`config.mk`:
```
export PLATFORM = asap7
export DESIGN_NAME = hmi_arbiter_flat
export DESIGN_NICKNAME = d
export VERILOG_FILES = /design/src/rtl/hmi_arbiter_if.sv /design/src/rtl/hmi_arbiter.sv /design/src/flat_wrapper.sv
export SDC_FILE = /design/constraint.sdc
export NUM_CORES = 1
export LEC_CHECK = 0
export BUFFER_PORTS_ARGS = -buffer_cell BUFx2_ASAP7_75t_R
export CAP_MARGIN = 5
export CORE_MARGIN = 1.5
export CORE_UTILIZATION = 45
export CORNER = TC
export DETAILED_ROUTE_END_ITERATION = 7
export PLACE_DENSITY = 0.7
export SLEW_MARGIN = 20
export SYNTH_ARGS = -nofsm -noshare
export SYNTH_HDL_FRONTEND = slang
export SYNTH_SLANG_ARGS = --single-unit
```
`constraint.sdc`:
```
# times in ps, capacitances in fF
create_clock -name clk -period 1000 [get_ports clk]
set_input_delay 200 -clock clk [delete_from_list [all_inputs] [get_ports clk]]
set_output_delay 200 -clock clk [all_outputs]
set_load 5 [all_outputs]
```
`src/rtl/hmi_arbiter_if.sv`:
```
// Bundle between the setup/operational controllers and the HMI arbiter.
// The controllers drive requests, digits and buzzer strobes. The arbiter drives the display bus and the buzzer.
interface hmi_arbiter_if;
    logic        setup_req;
    logic [23:0] setup_digits;
    logic [5:0]  setup_blank;
    logic [1:0]  setup_bip_cmd;
    logic        setup_bip_stb;
    logic        op_req;
    logic [23:0] op_digits;
    logic [5:0]  op_blank;
    logic [1:0]  op_bip_cmd;
    logic        op_bip_stb;
    logic [23:0] disp_digits;
    logic [5:0]  disp_blank;
    logic [1:0]  owner;
    logic        bip;
    logic        bip_busy;

    modport master (
        output setup_req, setup_digits, setup_blank, setup_bip_cmd, setup_bip_stb,
        output op_req, op_digits, op_blank, op_bip_cmd, op_bip_stb,
        input  disp_digits, disp_blank, owner, bip, bip_busy
    );

    modport slave (
        input  setup_req, setup_digits, setup_blank, setup_bip_cmd, setup_bip_stb,
        input  op_req, op_digits, op_blank, op_bip_cmd, op_bip_stb,
        output disp_digits, disp_blank, owner, bip, bip_busy
    );
endinterface

```
`src/rtl/hmi_arbiter.sv`:
```
// Fixed-priority owner arbitration of the display and buzzer between the setup and operational controllers.
// Setup has priority. Every hand-over passes through a blank SWITCH cycle. Buzzer patterns are sequenced on a ms timebase.
module hmi_arbiter #(
    parameter int TICK_DIV   = 50000,
    parameter int BEEP_TICKS = 100,
    parameter int GAP_TICKS  = 100
) (
    input  logic         clk,
    input  logic         rst,
    hmi_arbiter_if.slave hmi
);

    localparam int PW  = (TICK_DIV > 1) ? $clog2(TICK_DIV) : 1;
    localparam int BW  = (BEEP_TICKS > 1) ? $clog2(BEEP_TICKS) : 1;
    localparam int GW  = (GAP_TICKS > 1) ? $clog2(GAP_TICKS) : 1;
    localparam int TW  = (BW > GW) ? BW : GW;
    localparam logic [PW-1:0] P_LAST = PW'(TICK_DIV - 1);
    localparam logic [TW-1:0] B_LAST = TW'(BEEP_TICKS - 1);
    localparam logic [TW-1:0] G_LAST = TW'(GAP_TICKS - 1);

    typedef enum logic [1:0] {IDLE, SWITCH, GRANT_OP, GRANT_SETUP} own_state_t;
    typedef enum logic [1:0] {B_IDLE, B_ON, B_GAP, B_CONT} bip_state_t;

    // Target encoding matches the owner output: 00 none, 01 op, 10 setup
    own_state_t  r_state, w_state_nxt;
    logic [1:0]  r_target, w_target_nxt;
    bip_state_t  r_bstate, w_bstate_nxt;
    logic [PW-1:0] r_presc, w_presc_nxt;
    logic [TW-1:0] r_tcnt, w_tcnt_nxt;
    logic [1:0]  r_beep, w_beep_nxt;
    logic        r_triple, w_triple_nxt;
    logic [1:0]  r_owner;
    logic [23:0] r_disp_digits;
    logic [5:0]  r_disp_blank;
    logic        w_abort;
    logic        w_stb;
    logic [1:0]  w_cmd;
    logic        w_tick;

    always_ff @(posedge clk or negedge rst) begin
        if (!rst) begin
            r_state  <= IDLE;
            r_target <= 2'b00;
        end else begin
            r_state  <= w_state_nxt;
            r_target <= w_target_nxt;
        end
    end

    always_comb begin
        w_state_nxt  = r_state;
        w_target_nxt = r_target;
        case (r_state)
            IDLE: begin
                if (hmi.setup_req) begin
                    w_state_nxt  = SWITCH;
                    w_target_nxt = 2'b10;
                end else if (hmi.op_req) begin
                    w_state_nxt  = SWITCH;
                    w_target_nxt = 2'b01;
                end
            end
            SWITCH: begin
                if (r_target == 2'b10 && hmi.setup_req) begin
                    w_state_nxt = GRANT_SETUP;
                end else if (r_target == 2'b01 && hmi.op_req) begin
                    w_state_nxt = GRANT_OP;
                end else if (hmi.setup_req) begin
                    w_state_nxt  = SWITCH;
                    w_target_nxt = 2'b10;
                end else if (hmi.op_req) begin
                    w_state_nxt  = SWITCH;
                    w_target_nxt = 2'b01;
                end else begin
                    w_state_nxt  = IDLE;
                    w_target_nxt = 2'b00;
                end
            end
            GRANT_OP: begin
                if (hmi.setup_req) begin
                    w_state_nxt  = SWITCH;
                    w_target_nxt = 2'b10;
                end else if (!hmi.op_req) begin
                    w_state_nxt  = SWITCH;
                    w_target_nxt = 2'b00;
                end
            end
            GRANT_SETUP: begin
                if (!hmi.setup_req) begin
                    w_state_nxt  = SWITCH;
                    w_target_nxt = hmi.op_req ? 2'b01 : 2'b00;
                end
            end
            default: begin
                w_state_nxt  = IDLE;
                w_target_nxt = 2'b00;
            end
        endcase
    end

    // A strobe counts only if its source keeps ownership across this edge, so a request drop beats a same-cycle strobe
    always_comb begin
        w_abort = (w_state_nxt == SWITCH);
        w_stb   = 1'b0;
        w_cmd   = 2'b00;
        if (r_state == GRANT_OP && w_state_nxt == GRANT_OP) begin
            w_stb = hmi.op_bip_stb;
            w_cmd = hmi.op_bip_cmd;
        end else if (r_state == GRANT_SETUP && w_state_nxt == GRANT_SETUP) begin
            w_stb = hmi.setup_bip_stb;
            w_cmd = hmi.setup_bip_cmd;
        end
    end

    always_ff @(posedge clk or negedge rst) begin
        if (!rst) begin
            r_owner       <= 2'b00;
            r_disp_digits <= 24'h000000;
            r_disp_blank  <= 6'h3F;
        end else begin
            case (r_state)
                GRANT_OP: begin
                    r_owner       <= 2'b01;
                    r_disp_digits <= hmi.op_digits;
                    r_disp_blank  <= hmi.op_blank;
                end
                GRANT_SETUP: begin
                    r_owner       <= 2'b10;
                    r_disp_digits <= hmi.setup_digits;
                    r_disp_blank  <= hmi.setup_blank;
                end
                default: begin
                    r_owner       <= 2'b00;
                    r_disp_digits <= 24'h000000;
                    r_disp_blank  <= 6'h3F;
                end
            endcase
        end
    end

    always_ff @(posedge clk or negedge rst) begin
        if (!rst) begin
            r_bstate <= B_IDLE;
            r_presc  <= '0;
            r_tcnt   <= '0;
            r_beep   <= 2'd0;
            r_triple <= 1'b0;
        end else begin
            r_bstate <= w_bstate_nxt;
            r_presc  <= w_presc_nxt;
            r_tcnt   <= w_tcnt_nxt;
            r_beep   <= w_beep_nxt;
            r_triple <= w_triple_nxt;
        end
    end

    always_comb begin
        w_bstate_nxt = r_bstate;
        w_presc_nxt  = r_presc;
        w_tcnt_nxt   = r_tcnt;
        w_beep_nxt   = r_beep;
        w_triple_nxt = r_triple;
        w_tick       = (r_presc == P_LAST);
        if (w_abort) begin
            w_bstate_nxt = B_IDLE;
            w_presc_nxt  = '0;
            w_tcnt_nxt   = '0;
            w_beep_nxt   = 2'd0;
            w_triple_nxt = 1'b0;
        end else if (w_stb) begin
            w_presc_nxt  = '0;
            w_tcnt_nxt   = '0;
            w_beep_nxt   = 2'd0;
            w_triple_nxt = (w_cmd == 2'b10);
            case (w_cmd)
                2'b01, 2'b10: w_bstate_nxt = B_ON;
                2'b11:        w_bstate_nxt = B_CONT;
                default:      w_bstate_nxt = B_IDLE;
            endcase
        end else if (r_bstate == B_ON || r_bstate == B_GAP) begin
            w_presc_nxt = w_tick ? '0 : r_presc + PW'(1);
            if (w_tick) begin
                if (r_bstate == B_ON && r_tcnt == B_LAST) begin
                    w_tcnt_nxt = '0;
                    if (r_triple && r_beep != 2'd2) begin
                        w_bstate_nxt = B_GAP;
                    end else begin
                        w_bstate_nxt = B_IDLE;
                        w_beep_nxt   = 2'd0;
                        w_triple_nxt = 1'b0;
                    end
                end else if (r_bstate == B_GAP && r_tcnt == G_LAST) begin
                    w_tcnt_nxt   = '0;
                    w_beep_nxt   = r_beep + 2'd1;
                    w_bstate_nxt = B_ON;
                end else begin
                    w_tcnt_nxt = r_tcnt + TW'(1);
                end
            end
        end
    end

    assign hmi.owner       = r_owner;
    assign hmi.disp_digits = r_disp_digits;
    assign hmi.disp_blank  = r_disp_blank;
    assign hmi.bip         = (r_bstate == B_ON) || (r_bstate == B_CONT);
    assign hmi.bip_busy    = (r_bstate != B_IDLE);

endmodule
```
`src/flat_wrapper.sv`:
```
// flat-port wrapper written by rule: the top's interface ports become plain ports
module hmi_arbiter_flat 
#(
    parameter int TICK_DIV   = 50000,
    parameter int BEEP_TICKS = 100,
    parameter int GAP_TICKS  = 100
)
  (clk, rst, hmi_setup_req, hmi_setup_digits, hmi_setup_blank, hmi_setup_bip_cmd, hmi_setup_bip_stb, hmi_op_req, hmi_op_digits, hmi_op_blank, hmi_op_bip_cmd, hmi_op_bip_stb, hmi_disp_digits, hmi_disp_blank, hmi_owner, hmi_bip, hmi_bip_busy);
  hmi_arbiter_if hmi_i ();
  input  logic clk;
  input  logic rst;
  input wire logic [$bits(hmi_i.setup_req)-1:0] hmi_setup_req;
  input wire logic [$bits(hmi_i.setup_digits)-1:0] hmi_setup_digits;
  input wire logic [$bits(hmi_i.setup_blank)-1:0] hmi_setup_blank;
  input wire logic [$bits(hmi_i.setup_bip_cmd)-1:0] hmi_setup_bip_cmd;
  input wire logic [$bits(hmi_i.setup_bip_stb)-1:0] hmi_setup_bip_stb;
  input wire logic [$bits(hmi_i.op_req)-1:0] hmi_op_req;
  input wire logic [$bits(hmi_i.op_digits)-1:0] hmi_op_digits;
  input wire logic [$bits(hmi_i.op_blank)-1:0] hmi_op_blank;
  input wire logic [$bits(hmi_i.op_bip_cmd)-1:0] hmi_op_bip_cmd;
  input wire logic [$bits(hmi_i.op_bip_stb)-1:0] hmi_op_bip_stb;
  output wire logic [$bits(hmi_i.disp_digits)-1:0] hmi_disp_digits;
  output wire logic [$bits(hmi_i.disp_blank)-1:0] hmi_disp_blank;
  output wire logic [$bits(hmi_i.owner)-1:0] hmi_owner;
  output wire logic [$bits(hmi_i.bip)-1:0] hmi_bip;
  output wire logic [$bits(hmi_i.bip_busy)-1:0] hmi_bip_busy;
  assign hmi_i.setup_req = hmi_setup_req;
  assign hmi_i.setup_digits = hmi_setup_digits;
  assign hmi_i.setup_blank = hmi_setup_blank;
  assign hmi_i.setup_bip_cmd = hmi_setup_bip_cmd;
  assign hmi_i.setup_bip_stb = hmi_setup_bip_stb;
  assign hmi_i.op_req = hmi_op_req;
  assign hmi_i.op_digits = hmi_op_digits;
  assign hmi_i.op_blank = hmi_op_blank;
  assign hmi_i.op_bip_cmd = hmi_op_bip_cmd;
  assign hmi_i.op_bip_stb = hmi_op_bip_stb;
  assign hmi_disp_digits = hmi_i.disp_digits;
  assign hmi_disp_blank = hmi_i.disp_blank;
  assign hmi_owner = hmi_i.owner;
  assign hmi_bip = hmi_i.bip;
  assign hmi_bip_busy = hmi_i.bip_busy;
  hmi_arbiter #(.TICK_DIV(TICK_DIV), .BEEP_TICKS(BEEP_TICKS), .GAP_TICKS(GAP_TICKS)) u_core (.clk(clk), .rst(rst), .hmi(hmi_i));
endmodule
```
==> run summary, run 1 <==
Entering global routing, the biggest net connects 65 pins. The standard cell core area was 118 um2. In this run the power spent charging and discharging nets is 0.142 mW. Counting stages on the worst path, the most repeated cell is OA211x2_ASAP7_75t_R. The worst-path maximum fanout came out at 36. The run gives 0.569 as the share of the core filled with cells in the final layout.

For the worst-skew pair, the clock arrives at the later sink with an insertion delay of 61 ps. Synthesis handed over a netlist of 402 instances. The floorplan step set the die height to 14.0 um. By area the synthesized netlist is led by DFFASRHQNx1_ASAP7_75t_R, AND2x2_ASAP7_75t_R, AO21x1_ASAP7_75t_R. The die extent in x came out at 14.0 um. The filler cells instantiated in the layout total 652. After layout, the minimum clock period comes to 540 ps. At the pin with the least slew margin, the transition time is 222 ps.

The share of the clock period used by the worst path came out at 0.540. Share of Yosys cell area claimed by the top area cell type: 0.446. The tools report the row count as 40. The number of warnings printed during yosys synthesis was 1; the distinct cell type count of the synthesized netlist was 34. The TritonCTS sink count is 64.

The run gives 0.0692 as the overall routing resource usage. The first global-routing pass estimated 1770 um of wire. The first detailed-routing pass ran for 4 iterations.

The switching part of the total is 0.423, and the number of synthesized register bits is 64. The largest total area in the synthesized netlist belongs to DFFASRHQNx1_ASAP7_75t_R. For this run, design rule violations remaining after detail routing come to 0. The tools report the maximum count of clock buffers along a single path as 2. Setup violation total in the final timing report: 0. The buffer count from post-CTS setup fixing was 0. The tools report the initial DRC count as 65.

Leaving out fill and tap cells, the most frequent cells in the layout are BUFx2_ASAP7_75t_R, AND2x2_ASAP7_75t_R, DFFASRHQNx1_ASAP7_75t_R, TIEHIx1_ASAP7_75t_R, INVx1_ASAP7_75t_R. On the critical path, the stage with the largest delay is an instance of INVx1_ASAP7_75t_R. The run gives 3.88 ps as the worst setup skew after layout. The critical path buffer and inverter count is 1, and the placer's final routability congestion estimate is 0.535.

The via count of the first global-routing pass was 3850; the combined area of all synthesized cells was 54.4 um2. Power spread over the standard cell area amounts to 4960 nW/um2. The run gives 0.196 as the power share of the clock group. After detailed routing, the M3 layer carries 515 um of wire. The run gives 1042 ps as the required time of the critical path. The flow ran to the end, and the final reports show no timing, DRC or antenna violations. The cell sitting at the root of the clock tree is a BUFx4_ASAP7_75t_R. Dividing the detail-routed via count by the number of cells gives 6.24.

The number of max-slew violations in the final report is 0, and the area overhead of the layout relative to synthesis is 24.0%. The power share of the sequential group is 0.268, and the number of antenna cells inserted is 0. The power share of the combinational group is 0.536. The share of synthesized area occupied by flip-flops and latches came out at 0.446. Pin placement for this block handled 104 I/O pins.

The critical path capture point type is a flip-flop. Across the run, the number of max-cap violations was 0. The run gives 1.85 GHz as the highest achievable clock rate. The startpoint type of the worst setup path is a flip-flop. The M4 routed wirelength came out at 144 um. The die covers 196 um2. For the worst-case headroom to the max-slew limit, the log shows 0.307. Setup repair after global routing left no endpoint under its margin.

The initial standard-cell utilization of the core is 0.459. The number of buffers added by the clock tree synthesis step is 9. Internal power comes to 0.193 mW. The quantity of I/O buffers inserted on ports works out to 103. Traced cell by cell, the critical path runs through INVx1 -> OR3x1 -> OA211x2 -> AO21x1 -> OA211x2 -> OAI22x1. The cell class contributing the biggest share of worst-path delay is compound AO/OA/AOI/OAI gates. Once detail routing completed, the nets flagged for antenna violations numbered 0. Wires add up to 1110 um. The final hold slack is 56.9 ps.

The final setup TNS came out at 0 ps. The ratio of cells with drive above 1 in the final layout is 0.399, and the largest stage delay on the critical path is 108 ps. For this design the static power due to leakage is 47.6 nW. The setup check on the worst reg-to-reg path leaves a slack of 460 ps. The wire length on M2 is 372 um. TritonCTS built the clock tree. The synthesized area per cell was 0.135 um2. The path category of the worst min-delay check was reg2reg. Data on the critical path arrives at its endpoint at 582 ps.

The logs give 0.00235 V for the largest voltage drop on the vdd net and 840 um for the half-perimeter wire length after detailed placement. Once the clock tree was built, the resizer swapped 0 gates to a different size. In this run, post-CTS hold repair placed 0 buffers. Summing over every cut layer, the via total after detailed routing is 4019. The final hold violation count was 0. Global routing finished with a remaining overflow of 0. For the number of nets in the layout, the log shows 629. The critical path is of the reg2reg type.

Dividing the detail-routed wire length by the instance count gives 1.72 um. After clock tree synthesis, the clock-pin slew on the worst setup and hold paths is 20 ps. Maximum level of the CTS H-tree: 3.

The library cell used most frequently in the layout, excluding fill and tap cells, is BUFx2_ASAP7_75t_R.
==> sequential cells by signal, summed over array words and instances (netlist names) <==
register                count
u_core.r_tcnt               7
u_core.r_target             2
u_core.hmi.disp_digits     24
u_core.hmi.owner            2
u_core.r_triple             1
u_core.r_beep               2
u_core.r_state              2
u_core.hmi.disp_blank       6
u_core.r_presc             16
u_core.r_bstate             2
==> layout make-up <==
type | instances | area (um2) | share of cell area
well taps | 80 | 2.33 | 0.0346
inverters | 61 | 2.68 | 0.0398
flip-flops and latches | 64 | 24.3 | 0.360
repair buffers | 106 | 7.89 | 0.117
clock buffers | 16 | 2.13 | 0.0316
tie cells | 64 | 2.80 | 0.0415
multi-input cells | 253 | 25.3 | 0.376
==> through the flow <==
| step | instances | instance area, um2 | power, mW | worst slack [ps] |
|---|---|---|---|---|
| finish | 644 | 67.4 | 0.335 | 460 |
| global route | 644 | 67.4 | 0.347 | 437 |
| CTS | 642 | 67.1 | 0.335 | 379 |
| detailed placement | 626 | 65.0 | 0.270 | 377 |
| global placement | 626 | 65.0 | 0.267 | 385 |
| floorplan | 465 | 57.1 | 0.248 | 523 |
==> synth_stat cells <==
| master | instances |
|---|---|
| NOR2x1_ASAP7_75t_R | 13 |
| INVx2_ASAP7_75t_R | 1 |
| OA211x2_ASAP7_75t_R | 8 |
| AND5x1_ASAP7_75t_R | 1 |
| XOR2x2_ASAP7_75t_R | 1 |
| AND3x1_ASAP7_75t_R | 7 |
| AO221x1_ASAP7_75t_R | 1 |
| BUFx6f_ASAP7_75t_R | 4 |
| OA222x2_ASAP7_75t_R | 1 |
| NOR3x1_ASAP7_75t_R | 1 |
| BUFx2_ASAP7_75t_R | 14 |
| AO21x1_ASAP7_75t_R | 41 |
| AND2x2_ASAP7_75t_R | 69 |
| BUFx3_ASAP7_75t_R | 5 |
| OR4x1_ASAP7_75t_R | 5 |
| AO32x1_ASAP7_75t_R | 6 |
| AO22x1_ASAP7_75t_R | 1 |
| OR2x2_ASAP7_75t_R | 4 |
| AO221x2_ASAP7_75t_R | 1 |
| TIEHIx1_ASAP7_75t_R | 1 |
| OR5x1_ASAP7_75t_R | 1 |
| OA21x2_ASAP7_75t_R | 14 |
| NAND2x1_ASAP7_75t_R | 20 |
| OAI21x1_ASAP7_75t_R | 9 |
| INVx1_ASAP7_75t_R | 60 |
| DFFASRHQNx1_ASAP7_75t_R | 64 |
| OA31x2_ASAP7_75t_R | 2 |
| OR3x1_ASAP7_75t_R | 14 |
| AND4x1_ASAP7_75t_R | 11 |
| AOI21x1_ASAP7_75t_R | 3 |
| NAND3x2_ASAP7_75t_R | 1 |
| NAND2x2_ASAP7_75t_R | 1 |
| OAI22x1_ASAP7_75t_R | 16 |
| NAND3x1_ASAP7_75t_R | 1 |
==> power by group through the flow <==
stage          Combinational, mW  Clock [mW]  Sequential [mW]
3_3_place_gp               0.174           0           0.0934
2_1_floorplan              0.163           0           0.0858
5_1_grt                    0.188      0.0685           0.0908
6_report                   0.179      0.0656           0.0898
3_5_place_dp               0.176           0           0.0940
4_1_cts                    0.176      0.0664           0.0923
==> metal layers <==
layer / part of all wire / vias to the layer above / global-route usage
M7: 0 / - / 0
M6: 0 / 0 / 0
M5: 0.066 / 0 / 0.0366
M4: 0.13 / 64 / 0.0405
M3: 0.47 / 264 / 0.131
M2: 0.34 / 2107 / 0.135
M1: - / 1584 / -
==> cell families after synthesis <==
kind of cell           count (synthesis)  synth area share
AO/OA/AOI/OAI                        103             0.210
XOR/XNOR                               1           0.00295
buffers and inverters                 84            0.0869
flip-flops                            64             0.446
other                                  1          0.000805
AND/OR/NAND/NOR                      149             0.253
==> final timing paths <==
kind                                                    from                            endpoint  cells after the start
worst max-delay path             u_core.r_state[1]$_DFF_PN0_        u_core.r_beep[1]$_DFFE_PN0P_                      6
worst min-delay path            u_core.r_tcnt[6]$_DFFE_PN0P_        u_core.r_tcnt[6]$_DFFE_PN0P_                      1
worst max register to register   u_core.r_state[1]$_DFF_PN0_        u_core.r_beep[1]$_DFFE_PN0P_                      6
worst min register to register  u_core.r_tcnt[6]$_DFFE_PN0P_        u_core.r_tcnt[6]$_DFFE_PN0P_                      1
max in group asynchronous                                rst  u_core.hmi.disp_blank[2]$_DFF_PN1_                      2
min in group asynchronous                                rst        u_core.r_tcnt[1]$_DFFE_PN0P_                      2
No activity file was read; power rests on OpenSTA's default activity.
==> inputs of run 2 (changes only) <==
Clock period 1000 ps to 510 ps, I/O delays scaled along.
==> run summary, run 2 (same netlist as run 1, synthesis figures left out) <==
The run finished with clean final reports. Routability-driven placement finished with a final weighted congestion of 0.530. The number of buffers added by the clock tree synthesis step was 9; the number of max-cap violations was 0. In the routed design, unresolved DRC markers number 0.

For the worst-case headroom to the max-slew limit, the log shows 0.479. The power density over cell area came out at 9470 nW/um2. The half-perimeter wire length after detailed placement came out at 872 um. For the total number of vias, the log shows 4046. Across all setup checks in the final design, the least slack found is 82.4 ps. The first routing iteration left 81 violations.

Path category of the worst min-delay check: reg2reg. At the worst endpoint, the arrival time is 482 ps. The run gives 0 as the number of max-slew violations in the final report. The top cell types in the final layout, fill and taps aside, are BUFx2_ASAP7_75t_R, AND2x2_ASAP7_75t_R, DFFASRHQNx1_ASAP7_75t_R, TIEHIx1_ASAP7_75t_R, INVx1_ASAP7_75t_R. The actual slew at the worst max-slew pin came out at 167 ps. The power share of the sequential group is 0.276, and the largest voltage drop on the vdd net is 0.00423 V. The kind of cell with the highest combined delay along the critical path is compound AO/OA/AOI/OAI gates.

For the number of iterations in the first detailed-routing pass, the log shows 4. The tools report the required time of the critical path as 564 ps. Once layout is complete, the cells apart from fillers number 647. Power share of the clock group: 0.175.

The number of buffers and inverters on the critical path is 2. For the number of nets in the layout, the log shows 632. The critical path's slowest cell was DFFASRHQNx1_ASAP7_75t_R.

The clock-pin transition on the worst setup and hold timing paths is 21 ps, and the share of the core filled with cells in the final layout is 0.568. The final setup TNS is 0 ps. The clock passes through at most 2 buffers. The tree is rooted in a BUFx4_ASAP7_75t_R. The area growth from synthesis to layout is 23.7%.

The run gives 0.355 mW as the cell-internal power. TritonCTS built the clock tree. The critical path in this run is classified as reg2reg. Entering global routing, the biggest net connects 37 pins. The tools report the number of gates resized after CTS as 0. The mean number of vias per cell was 6.25. The detail route stage leaves a number of antenna-violating nets equal to 0.

The run gives 65.4 um2 as the placed instance area. The logs give 0.0704 for the overall routing resource usage and 0 for the global-route congestion overflow total. The shortest clock period the worst path allows after layout was 428 ps. On the worst path, the slowest cell contributes a delay of 95 ps. The final hold violation count is 0, and the cell leakage power is 47.2 nW. Counting tap cells, the placed design contains a total of 631 instances.

Port buffering added 103 buffers. The first global-routing pass estimated 1790 um of wire. The run gives 104 as the I/O pin total.

The share of the clock period used by the worst path was 0.838. The post-layout total power was 0.636 mW; the worst setup skew after layout was 4.34 ps. After floorplanning, the core was divided into 40 placement rows.

The die extent in x came out at 14.0 um. The clock reaches the later pin of the worst-skew pair after 63 ps. The critical path goes through INVx2 -> OR4x1 -> OA211x2 -> AO221x2 -> BUFx3 -> NAND2x2 -> OAI22x1. The via count of the first global-routing pass is 3837. Setup repair after global routing left no endpoint under its margin. The register with the most flip-flops in the layout has 24 of them.

The run gives 0 as the setup violation total in the final timing report. STA classifies the critical path startpoint as a flip-flop. The die outline area was 196 um2; the worst-path maximum fanout was 22.

Before CTS, the worst setup slack after placement is 79.5 ps. The clock tree synthesis step divided the H-tree into 3 levels. Summing all non-filler instances in the final layout gives an area of 67.2 um2. The tools report the power share of the combinational group as 0.550.

The overall die height is 14.0 um, and the highest achievable clock rate is 2.34 GHz. The core region is 118 um2. The clock drives 64 sinks. The switching part of the total came out at 0.442.

The buffer count from post-CTS setup fixing is 0, and the final hold slack is 57.0 ps. The average detailed-routed wire length per instance was 1.71 um; the initial standard-cell utilization of the core was 0.459. Critical path capture point type: a flip-flop. For the switching power total, the log shows 0.281 mW. For this design, the CTS-stage hold fixing added 0 buffers. The library cell used most frequently in the layout, excluding fill and tap cells, is BUFx2_ASAP7_75t_R.

The number of antenna cells inserted was 0; the ratio of cells with drive above 1 in the final layout was 0.402. Summed over all layers, the routed wires come to 1110 um.
run 2: power by group through the flow:
stage / clock, mW / sequential [mW] / combinational, mW
3_5_place_dp: 0 / 0.179 / 0.352
3_3_place_gp: 0 / 0.178 / 0.348
2_1_floorplan: 0 / 0.168 / 0.319
4_1_cts: 0.113 / 0.176 / 0.352
6_report: 0.111 / 0.175 / 0.350
5_1_grt: 0.118 / 0.178 / 0.368
run 2: layout make-up:
| class | instances | area (um2) |
|---|---|---|
| clock buffers | 12 | 1.47 |
| clock inverters | 4 | 0.306 |
| fillers | 680 | 51.2 |
| inverters | 61 | 2.68 |
| multi-input cells | 253 | 25.3 |
| flip-flops and latches | 64 | 24.3 |
| well taps | 80 | 2.33 |
| tie cells | 64 | 2.80 |
| repair buffers | 109 | 8.03 |
run 2: metal layers:
layer  routed length [um]  GRT usage
M4                    140     0.0441
M7                      0          0
M5                     69     0.0312
M3                    529      0.136
M6                      0          0
M2                    368      0.136
run 2: path summary, 6_finish.rpt:
kind / end / slack, ps / cells past startpoint / start
worst max-delay path: u_core.r_presc[11]$_DFFE_PN0P_ / 82 / 7 / u_core.r_state[0]$_DFF_PN0_
worst min-delay path: u_core.r_tcnt[6]$_DFFE_PN0P_ / 57 / 1 / u_core.r_tcnt[6]$_DFFE_PN0P_
worst max register to register: u_core.r_presc[11]$_DFFE_PN0P_ / 82 / 7 / u_core.r_state[0]$_DFF_PN0_
worst min register to register: u_core.r_tcnt[6]$_DFFE_PN0P_ / 57 / 1 / u_core.r_tcnt[6]$_DFFE_PN0P_
max in group asynchronous: u_core.hmi.disp_digits[18]$_DFF_PN0_ / 322 / 2 / rst
min in group asynchronous: u_core.r_tcnt[1]$_DFFE_PN0P_ / 67 / 1 / rst
==> inputs of run 3 (changes only) <==
Clock period 510 ps to 440 ps, I/O delays scaled along.
==> run summary, run 3 (same netlist as run 1, synthesis figures left out) <==
The number of gates resized after CTS came out at 0. The count of nets left with antenna violations once routing finished came out at 0. The initial standard-cell utilization of the core is 0.459.

In this run the worst path has a maximum fanout of 26. The power share of the combinational group is 0.566. The worst setup path is captured at a flip-flop. Wires add up to 1130 um. The maximum level of the CTS H-tree was 3.

The first TritonRoute pass finished after 3 iterations. In this run the critical register-to-register path is launched from u_core.r_state[0]$_DFF_PN0_. The switching part of the total was 0.443; the overall routing resource usage was 0.0720.

The maximum number of pins on one net before global-route repair was 42. For this design the top-level I/O count stands at 104. The tools report the power share of the sequential group as 0.267. In the final design database the tool counted 635 nets. The worst setup path is launched from a flip-flop. The largest voltage drop on the vdd net was 0.00558 V; the ratio of cells with drive above 1 in the final layout was 0.405. The most frequent standard cell in the layout excluding fill and tap cells is BUFx2_ASAP7_75t_R.

For the share of the core filled with cells in the final layout, the log shows 0.570. The clock drives 64 sinks. TritonCTS built the clock tree. For the worst flop-to-flop path, the logic depth is 7. The area overhead of the layout relative to synthesis was 24.2%; the share of the clock period used by the worst path was 0.873. Summed over all nets, the switching power comes to 0.328 mW. The endpoint identified for the worst register-to-register timing path is u_core.r_presc[11]$_DFFE_PN0P_. The number of clock buffers added by TritonCTS is 9. The maximum count of clock buffers along a single path came out at 2.

The die extent in x was 14.0 um; the critical path arrival was 424 ps. The actual slew at the worst max-slew pin was 125 ps; the placer's final routability congestion estimate was 0.548. The power share of the clock group was 0.167; the quantity of I/O buffers inserted on ports was 103. The required time of the critical path was 479 ps; the post-layout total power was 0.740 mW.

Hold timing on the final database bottoms out at a slack of 40.4 ps. The internal power of the cells totals 0.412 mW. For the number of max-slew violations in the final report, the log shows 0. The row count was 40; the die outline area was 196 um2. Clock-pin slew was measured on the worst setup and hold paths at 21 ps. Detailed placement finished with a half-perimeter wire length of 887 um.

The via count of the first global-routing pass came out at 3896. The run finished with clean final reports. The cell sitting at the root of the clock tree is a BUFx4_ASAP7_75t_R.

After routing the design area is 67.5 um2. Across all setup checks in the final design, the least slack found is 55.7 ps. The overall die height works out to 14.0 um.

The worst-case headroom to the max-slew limit was 0.609; the reg-to-reg setup timing slack was 56 ps. The run gives 634 as the number of cells after detailed placement. The power density over cell area is 11000 nW/um2.

The mean number of vias per cell was 6.22. Subtracting the final worst setup slack from the clock period gives 384 ps. For the number of non-filler instances in the completed layout, the log shows 650.

The detailed router placed 4040 vias in this run. For the buffer count from post-CTS setup fixing, the log shows 0. The tools report the final hold violation count as 0. Setup repair after global routing left no endpoint under its margin.

Hold repair after CTS inserted 0 buffers. 0 antenna diodes ended up in the layout. The most critical setup path has its startpoint at u_core.r_state[0]$_DFF_PN0_. The tools report the wire length of the first global-routing pass as 1850 um. In this run, the number of DRC markers left after iteration 0 of detailed routing was 87.

Derived from the worst setup path, the maximum achievable clock frequency is 2.60 GHz. The cell leakage power came out at 47.7 nW. The floorplan step defined a core boundary enclosing 118 um2.

In the routed design, unresolved DRC markers number 0. In the layout the commonest cells are BUFx2_ASAP7_75t_R, AND2x2_ASAP7_75t_R, DFFASRHQNx1_ASAP7_75t_R, TIEHIx1_ASAP7_75t_R, INVx1_ASAP7_75t_R. Clock latency on the worst-skew pair, taken at its later pin, is 62 ps. The placed instances occupy a cell area of 65.8 um2.

The average detailed-routed wire length per instance is 1.73 um, and the flip-flop count of the largest register, all copies and words added is 24. Adding up every negative setup slack in the final design gives 0 ps. The worst hold path belongs to the class in2async. Pre-CTS setup slack: 34.3 ps.

The startpoint-to-endpoint class of the critical path is reg2reg. Setup violations remaining at the end of the flow were counted as 0. Across the run, the number of max-cap violations was 0. Summed over all layers, the global routing overflow is 0. The worst setup skew after layout is 4.59 ps.
==> run 3: critical path: stages, from the launching register on <==
cell	delay, ps
DFFASRHQNx1_ASAP7_75t_R	76
BUFx3_ASAP7_75t_R	45
OR3x1_ASAP7_75t_R	40
OA211x2_ASAP7_75t_R	43
AO21x1_ASAP7_75t_R	62
BUFx6f_ASAP7_75t_R	43
OA21x2_ASAP7_75t_R	30
OAI22x1_ASAP7_75t_R	15
==> run 3: area by class of cell <==
type | count | area, um2
clock inverters | 4 | 0.321
flip-flops and latches | 64 | 24.3
clock buffers | 12 | 1.37
repair buffers | 112 | 8.41
fillers | 650 | 50.9
inverters | 61 | 2.68
well taps | 80 | 2.33
multi-input cells | 253 | 25.3
tie cells | 64 | 2.80
==> run 3: power by group through the flow <==
stage,Clock (mW),Combinational (mW),Sequential (mW)
2_1_floorplan,0,0.370,0.195
3_3_place_gp,0,0.416,0.201
3_5_place_dp,0,0.421,0.202
4_1_cts,0.125,0.421,0.198
5_1_grt,0.131,0.440,0.200
6_report,0.124,0.419,0.197
==> run 3: how the worst max path moves through the flow <==
stage / endpoint
after floorplan: u_core.r_tcnt[5]$_DFFE_PN0P_
after global placement: u_core.r_presc[11]$_DFFE_PN0P_
after detailed placement: u_core.r_presc[10]$_DFFE_PN0P_
after CTS: u_core.r_presc[11]$_DFFE_PN0P_
after global routing: u_core.r_presc[11]$_DFFE_PN0P_
final: u_core.r_presc[11]$_DFFE_PN0P_
==> run 3: metal layers <==
metal / GRT usage / up-vias / wire [um]
M1: - / 1596 / -
M7: 0 / - / 0
M4: 0.0417 / 61 / 140
M2: 0.142 / 2138 / 380
M5: 0.0322 / 0 / 75
M6: 0 / 0 / 0
M3: 0.140 / 245 / 530
